File: src/rtl/i2s_pkg.sv
// Shared types and constants for the I2S receive path.
package i2s_pkg;

   // Capture state machine states.
   typedef enum logic [1:0] {
      UNLOCKED = 2'd0,
      CAPTURE  = 2'd1,
      PAD      = 2'd2
   } i2s_state_e;

   localparam int   I2S_DATA_W_DEFAULT = 24;

   // Channel encoding follows the lrclk level: 0 = left, 1 = right.
   localparam logic I2S_CH_L = 1'b0;
   localparam logic I2S_CH_R = 1'b1;

endpackage

File: src/rtl/i2s_sync.sv
// Multi-flop synchronizer for the asynchronous I2S pins.
// Bit edge_in gets a history flop and a rising-edge pulse; data_in only
// goes through the plain synchronizer path, with the same depth so that
// data and the detected edge stay aligned.
module i2s_sync #(
   parameter int STAGES = 2,
   parameter int WIDTH  = 2
) (
   input  logic             clk,
   input  logic             rst_n,
   input  logic             edge_in,
   input  logic [WIDTH-1:0] data_in,
   output logic             rise,
   output logic [WIDTH-1:0] data_out
);

   // Bit 0 carries the edge-detected signal, the upper bits carry data.
   logic [WIDTH:0] stage_r [STAGES];
   logic           hist_r;

   // Synchronizer chain plus one history flop on the edge-detected bit.
   always_ff @(posedge clk or negedge rst_n) begin
      if (!rst_n) begin
         for (int i = 0; i < STAGES; i++) begin
            stage_r[i] <= '0;
         end
         hist_r <= 1'b0;
      end else begin
         stage_r[0] <= {data_in, edge_in};
         for (int i = 1; i < STAGES; i++) begin
            stage_r[i] <= stage_r[i-1];
         end
         hist_r <= stage_r[STAGES-1][0];
      end
   end

   assign rise     = stage_r[STAGES-1][0] & ~hist_r;
   assign data_out = stage_r[STAGES-1][WIDTH:1];

endmodule

File: src/rtl/i2s_rx.sv
// I2S receive deserializer: aligns to the left-channel boundary, captures
// DATA_W bits per slot MSB first and presents left/right pairs through a
// valid/ready handshake with sticky overrun and short-slot error flags.
module i2s_rx
   import i2s_pkg::*;
#(
   parameter int DATA_W      = I2S_DATA_W_DEFAULT,
   parameter int SYNC_STAGES = 2
) (
   input  logic              clk,
   input  logic              rst_n,
   input  logic              en,
   input  logic              bclk,
   input  logic              lrclk,
   input  logic              sdata,
   output logic [DATA_W-1:0] out_l,
   output logic [DATA_W-1:0] out_r,
   output logic              out_valid,
   input  logic              out_ready,
   output logic              locked,
   output logic              overrun,
   output logic              frame_err
);

   localparam int              CNT_W    = $clog2(DATA_W + 1);
   localparam logic [CNT_W-1:0] CNT_FULL = CNT_W'(DATA_W);
   localparam logic [CNT_W-1:0] CNT_LAST = CNT_W'(DATA_W - 1);
   localparam logic [CNT_W-1:0] CNT_ZERO = CNT_W'(0);
   localparam logic [CNT_W-1:0] CNT_ONE  = CNT_W'(1);

   logic              rise_s;
   logic [1:0]        pins_s;
   logic              lr_s;
   logic              d_s;
   logic              pair_s;

   i2s_state_e        state_r;
   logic [CNT_W-1:0]  cnt_r;
   logic [DATA_W-1:0] shreg_r;
   logic [DATA_W-1:0] hold_l_r;
   logic              have_l_r;
   logic              ch_r;
   logic              lr_prev_r;
   logic              split_r;
   logic              nxt_ch_r;
   logic              locked_r;
   logic              frame_err_r;
   logic [DATA_W-1:0] out_l_r;
   logic [DATA_W-1:0] out_r_r;
   logic              out_valid_r;
   logic              overrun_r;

   i2s_sync #(
      .STAGES (SYNC_STAGES),
      .WIDTH  (2)
   ) u_sync (
      .clk      (clk),
      .rst_n    (rst_n),
      .edge_in  (bclk),
      .data_in  ({sdata, lrclk}),
      .rise     (rise_s),
      .data_out (pins_s)
   );

   assign lr_s = pins_s[0];
   assign d_s  = pins_s[1];

   // A pair is ready when a right word completes after a completed left word.
   always_comb begin
      pair_s = 1'b0;
      if (en && (state_r == CAPTURE) && (cnt_r == CNT_FULL) &&
          (ch_r == I2S_CH_R) && have_l_r) begin
         pair_s = 1'b1;
      end else begin
         pair_s = 1'b0;
      end
   end

   // Alignment, bit capture and word completion state machine.
   // With slots of exactly DATA_W bclks the LSB of a word arrives on the
   // first rise of the next slot (the I2S one-bit delay). A boundary seen
   // with exactly one bit missing therefore takes that bit, completes the
   // word, and remembers the new channel in nxt_ch_r for the cycle after.
   always_ff @(posedge clk or negedge rst_n) begin
      if (!rst_n) begin
         state_r     <= UNLOCKED;
         cnt_r       <= CNT_ZERO;
         shreg_r     <= '0;
         hold_l_r    <= '0;
         have_l_r    <= 1'b0;
         ch_r        <= I2S_CH_L;
         lr_prev_r   <= 1'b0;
         split_r     <= 1'b0;
         nxt_ch_r    <= I2S_CH_L;
         locked_r    <= 1'b0;
         frame_err_r <= 1'b0;
      end else begin
         if (rise_s) begin
            lr_prev_r <= lr_s;
         end
         if (!en) begin
            state_r  <= UNLOCKED;
            cnt_r    <= CNT_ZERO;
            have_l_r <= 1'b0;
            split_r  <= 1'b0;
            locked_r <= 1'b0;
         end else begin
            case (state_r)
               UNLOCKED: begin
                  locked_r <= 1'b0;
                  if (rise_s && (lr_prev_r == 1'b1) && (lr_s == 1'b0)) begin
                     state_r  <= CAPTURE;
                     cnt_r    <= CNT_ZERO;
                     ch_r     <= I2S_CH_L;
                     split_r  <= 1'b0;
                     locked_r <= 1'b1;
                  end
               end
               CAPTURE: begin
                  if (cnt_r == CNT_FULL) begin
                     if (ch_r == I2S_CH_L) begin
                        hold_l_r <= shreg_r;
                        have_l_r <= 1'b1;
                     end else begin
                        have_l_r <= 1'b0;
                     end
                     if (split_r) begin
                        state_r <= CAPTURE;
                        cnt_r   <= CNT_ZERO;
                        ch_r    <= nxt_ch_r;
                        split_r <= 1'b0;
                     end else begin
                        state_r <= PAD;
                     end
                  end else if (rise_s) begin
                     if (lr_s == lr_prev_r) begin
                        shreg_r <= {shreg_r[DATA_W-2:0], d_s};
                        cnt_r   <= cnt_r + CNT_ONE;
                     end else if (cnt_r == CNT_LAST) begin
                        shreg_r  <= {shreg_r[DATA_W-2:0], d_s};
                        cnt_r    <= cnt_r + CNT_ONE;
                        split_r  <= 1'b1;
                        nxt_ch_r <= lr_s;
                     end else begin
                        frame_err_r <= 1'b1;
                        have_l_r    <= 1'b0;
                        ch_r        <= lr_s;
                        cnt_r       <= CNT_ZERO;
                     end
                  end
               end
               PAD: begin
                  if (rise_s && (lr_s != lr_prev_r)) begin
                     state_r <= CAPTURE;
                     ch_r    <= lr_s;
                     cnt_r   <= CNT_ZERO;
                  end
               end
               default: begin
                  state_r  <= UNLOCKED;
                  locked_r <= 1'b0;
               end
            endcase
         end
      end
   end

   // Output pair register with valid/ready handshake and sticky overrun.
   always_ff @(posedge clk or negedge rst_n) begin
      if (!rst_n) begin
         out_l_r     <= '0;
         out_r_r     <= '0;
         out_valid_r <= 1'b0;
         overrun_r   <= 1'b0;
      end else if (pair_s) begin
         if (!out_valid_r || out_ready) begin
            out_l_r     <= hold_l_r;
            out_r_r     <= shreg_r;
            out_valid_r <= 1'b1;
         end else begin
            overrun_r <= 1'b1;
         end
      end else if (out_valid_r && out_ready) begin
         out_valid_r <= 1'b0;
      end else begin
         out_valid_r <= out_valid_r;
      end
   end

   assign out_l     = out_l_r;
   assign out_r     = out_r_r;
   assign out_valid = out_valid_r;
   assign locked    = locked_r;
   assign overrun   = overrun_r;
   assign frame_err = frame_err_r;

endmodule
File: config.mk
export PLATFORM = ihp-sg13g2
export DESIGN_NAME = i2s_rx
export DESIGN_NICKNAME = d
export VERILOG_FILES = /design/src/rtl/i2s_pkg.sv /design/src/rtl/i2s_sync.sv /design/src/rtl/i2s_rx.sv
export SDC_FILE = /design/constraint.sdc
export NUM_CORES = 1
export LEC_CHECK = 0
export BUFFER_PORTS_ARGS = -buffer_cell sg13g2_buf_2
export CAP_MARGIN = 20
export CORE_ASPECT_RATIO = 0.9
export CORE_UTILIZATION = 23
export DETAILED_ROUTE_END_ITERATION = 6
export SLEW_MARGIN = 20
export SYNTH_ARGS = -nofsm -noshare
export SYNTH_HDL_FRONTEND = slang
export SYNTH_SLANG_ARGS = --single-unit
File: constraint.sdc
create_clock -name clk -period 1.7 [get_ports clk]
set_input_delay 0.17 -clock clk [delete_from_list [all_inputs] [get_ports clk]]
set_output_delay 0.17 -clock clk [all_outputs]
set_load 0.05 [all_outputs]
==> flow_summary.yaml <==
outcome:
  status: "finished with violations"
  violations: "max-fanout violations"
routing:
  viasPerCell: 6.363
  antenna_left: 0
  drt_iter0_drc: 172
  drt_first_pass_iters: 4
  post-route-drc-count: 0
  post_drt_wl_per_cell_um: 31.57
  vias: 3105
  drt_wl_total_um: 15410
power_and_ir_drop:
  internal_power_uw: 6642
  netSwitchingFraction: 0.1522
  p_leak_uw: 1.725
  p_switching_uw: 1192
  worst_ir_drop_vdd_mv: 4.200
  seqPwrFrac: 0.487
  pwr-share-clk: 0.499
  p_per_area_nw_per_um2: 705.5
  power_frac_comb: 0.014
finish:
  area_delta_synth_final_pct: 26.57
  antenna_cells: 0
  fin_area_um2: 11110
  fin_nets: 488
  drive_gt1_frac: 0.2439
place:
  placed_area_um2: 9489
  place_congestion: 0.4727
  io_buffers: 58
  post-dp-hpwl_um: 10910
sta:
  fin_crit_sh: 0.9372
  rsz0062_at_grt: "false"
  tns_ns: 0
  layout_min_cycle_time_ns: 1.593
  maxSlewViolCount: 0
  fmax_mhz: 627.7
  setup_viol: 0
  drv_fanout: 1
  relSlewSlack: 0.8654
  hold_viol_final: 0
  tightest_slew_ns: 0.3374
  finClkSkew_ns: 0.01410
clocking:
  cts_buffer_depth: 3
  numCtsBuffers: 49
  cts_htree_levels: 5
  cts_setup_buffers: 0
  clk_latency_ns: 0.38
  cts_root_buffer: "buf_8"
  path_clk_slew_ns: 0.02
  cts_tree: "built"
  clock_sinks: 119
floorplanning:
  num_io_pins: 59
  placementRows: 48
  core_um2: 37280
  fp.dieH_um: 220.3
  die_area_um2: 53080
  nWellTaps: 0
  fp.dieW_um: 240.9
  start_util: 0.2354
flow_run:
  max_cap_violations: 0
worst_hold_path:
  holdCritPathClass: "in -> async"
synth:
  yosysWarningCount: 1
  synth_most_common_cell: "dfrbpq_1"
  ys.flop_type: "dfrbpq_1"
  yosys-top-cells-count: "dfrbpq_1 (119), mux2_1 (99), o21ai_1 (14)"
  synth_top_area_frac: 0.6643
  ys_types: 28
  syn-num-nets: 342
  synth.largest_area_cell: "dfrbpq_1"
  syn_inst: 335
  syn_area_per_cell_um2: 26.20
  syn-cell-area_um2: 8776
  ys_ff_latch: 119
  yosysSeqAreaShare: 0.6643
  synth_area_leaders: "dfrbpq_1 (66%), mux2_1 (20%), o21ai_1 (1.4%)"
worst_setup_path:
  crit_family: "simple AND/OR/NAND/NOR gates"
  worst_setup_path_end_kind: "flop"
  critPathSlowestCell: "or4_1"
  cp-startpoint: "cnt_r[3]$_DFFE_PN0P_"
  worstPathMaxFanout: 8
  r2r-end: "out_r[18]$_DFFE_PN0P_"
  path_buf_inv: 2
  rrSetupSlack_ns: 0.11
  worstSetupPathType: "reg -> reg"
  rr_worst_depth: 7
  required_ns: 1.95
  critical-path-max-stage-delay_ns: 0.28
  path_cells: "nand2_1, or4_1, or4_1, nor2_2, buf_8, buf_1, mux2_1"
  r2r-start: "cnt_r[3]$_DFFE_PN0P_"
  crit_top_cell: "or4_1"
  critical_path_arrival_ns: 1.85
  cp-start-kind: "flop"
global_route:
  grt-ovfl-total: 0
  grt_usage: 0.04018
  grt_pass1_vias: 3297
  grt_pass1_wl_um: 23820
  grt_max_degree: 17
  antenna_found_initial: 0
-- area by class of cell --
class	instances	area, um^2
Clock buffer	49	1504
Clock inverter	9	48.99
Fill cell	2375	26170
Inverter	9	48.99
Multi-Input combinational cell	192	2698
Sequential cell	119	5830
Timing Repair Buffer	110	978.0
-- flip-flops by register name, indices dropped and copies added, names as in the netlist --
| name | flops |
|---|---|
| ch_r | 1 |
| cnt_r | 5 |
| frame_err | 1 |
| have_l_r | 1 |
| hold_l_r | 24 |
| locked | 1 |
| lr_prev_r | 1 |
| nxt_ch_r | 1 |
| out_l | 24 |
| out_r | 24 |
| out_valid | 1 |
| overrun | 1 |
| shreg_r | 24 |
| split_r | 1 |
| state_r | 2 |
| u_sync.data_out | 2 |
| u_sync.hist_r | 1 |
| u_sync.stage_r | 4 |
-- how the worst max path moves through the flow --
| stage | end | slack, ns | depth (start not counted) |
|---|---|---|---|
| global placement | shreg_r[12]$_DFFE_PN0P_ | 0.14 | 7 |
| CTS | out_r[18]$_DFFE_PN0P_ | 0.12 | 7 |
| detailed placement | out_r[19]$_DFFE_PN0P_ | 0.13 | 7 |
| finish | out_r[18]$_DFFE_PN0P_ | 0.11 | 7 |
| global route | shreg_r[8]$_DFFE_PN0P_ | 0.04 | 7 |
| floorplan | out_l[16]$_DFFE_PN0P_ | 0.35 | 8 |
-- cell usage in the layout (no fill, tap or decap) --
cell type	netlist	layout
mux2_1	99	99
nand2_1	12	12
xor2_1	1	1
nor2_1	10	10
buf_4	5	1
nor4_1	3	3
buf_8	3	34
dfrbpq_1	119	119
buf_16	0	16
nor2_2	1	1
nand4_1	4	4
and4_1	1	1
buf_2	3	66
a21o_1	2	2
nand3b_1	4	4
a21oi_1	5	5
a22oi_1	4	4
dlygate4sd3_1	0	4
and2_1	3	3
o21ai_1	14	14
or3_1	1	1
or4_1	4	4
xnor2_1	1	1
nor3_1	5	5
nand2b_1	6	6
buf_1	4	38
nor4_2	1	1
inv_1	9	18
nand3_1	5	5
nor2b_1	6	6
-- cell families (layout without fill, tap and decap cells) --
group                  count (synthesis)  after routing  share of synthesized area
AO/OA/AOI/OAI                         25             25                    0.02748
XOR/XNOR                               2              2                   0.003308
buffers and inverters                 24            177                    0.02832
flip-flops                           119            119                     0.6643
multiplexers                          99             99                     0.2047
AND/OR/NAND/NOR                       66             66                    0.07195
-- stage by stage --
| stage | setup slack [ns] | std cells | hold WS, ns | power, uW | util |
|---|---|---|---|---|---|
| finish | 0.1068 | 488 | 0.08057 | 7836 | 0.2980 |
| CTS | 0.1184 | 487 | 0.03069 | 7888 | 0.2976 |
| detailed placement | 0.1256 | 426 | 0.1842 | 3950 | 0.2546 |
| floorplan | 0.3518 | 335 | 0.1836 | 3885 | - |
| global route | 0.04432 | 488 | 0.06761 | 8068 | 0.2980 |
| global placement | 0.1381 | 426 | 0.1851 | 3945 | 0.2546 |
-- per-layer routing --
layer	wire, um	global-route usage	vias up
Metal2	8116	0.09894	1439
Metal4	402	0.0005810	0
Metal1	-	-	1591
Metal5	0	0	-
Metal3	6888	0.06482	75
-- power by group through the flow --
stage          sequential [uW]  combinational, uW  clock, uW
3_5_place_dp              3840                107          0
6_report                  3810                112       3910
3_3_place_gp              3840                103          0
4_1_cts                   3810                112       3960
2_1_floorplan             3840               43.1          0
5_1_grt                   3810                125       4130
-- what timing repair did --
| item | CTS | global route |
|---|---|---|
| hold endpoints to repair | 3 | 1 |
| gates resized for setup | 0 | 0 |
| hold buffers | 3 | 1 |
| endpoints found under the setup margin | 0 | 0 |
(Power assumes the default switching activity.)
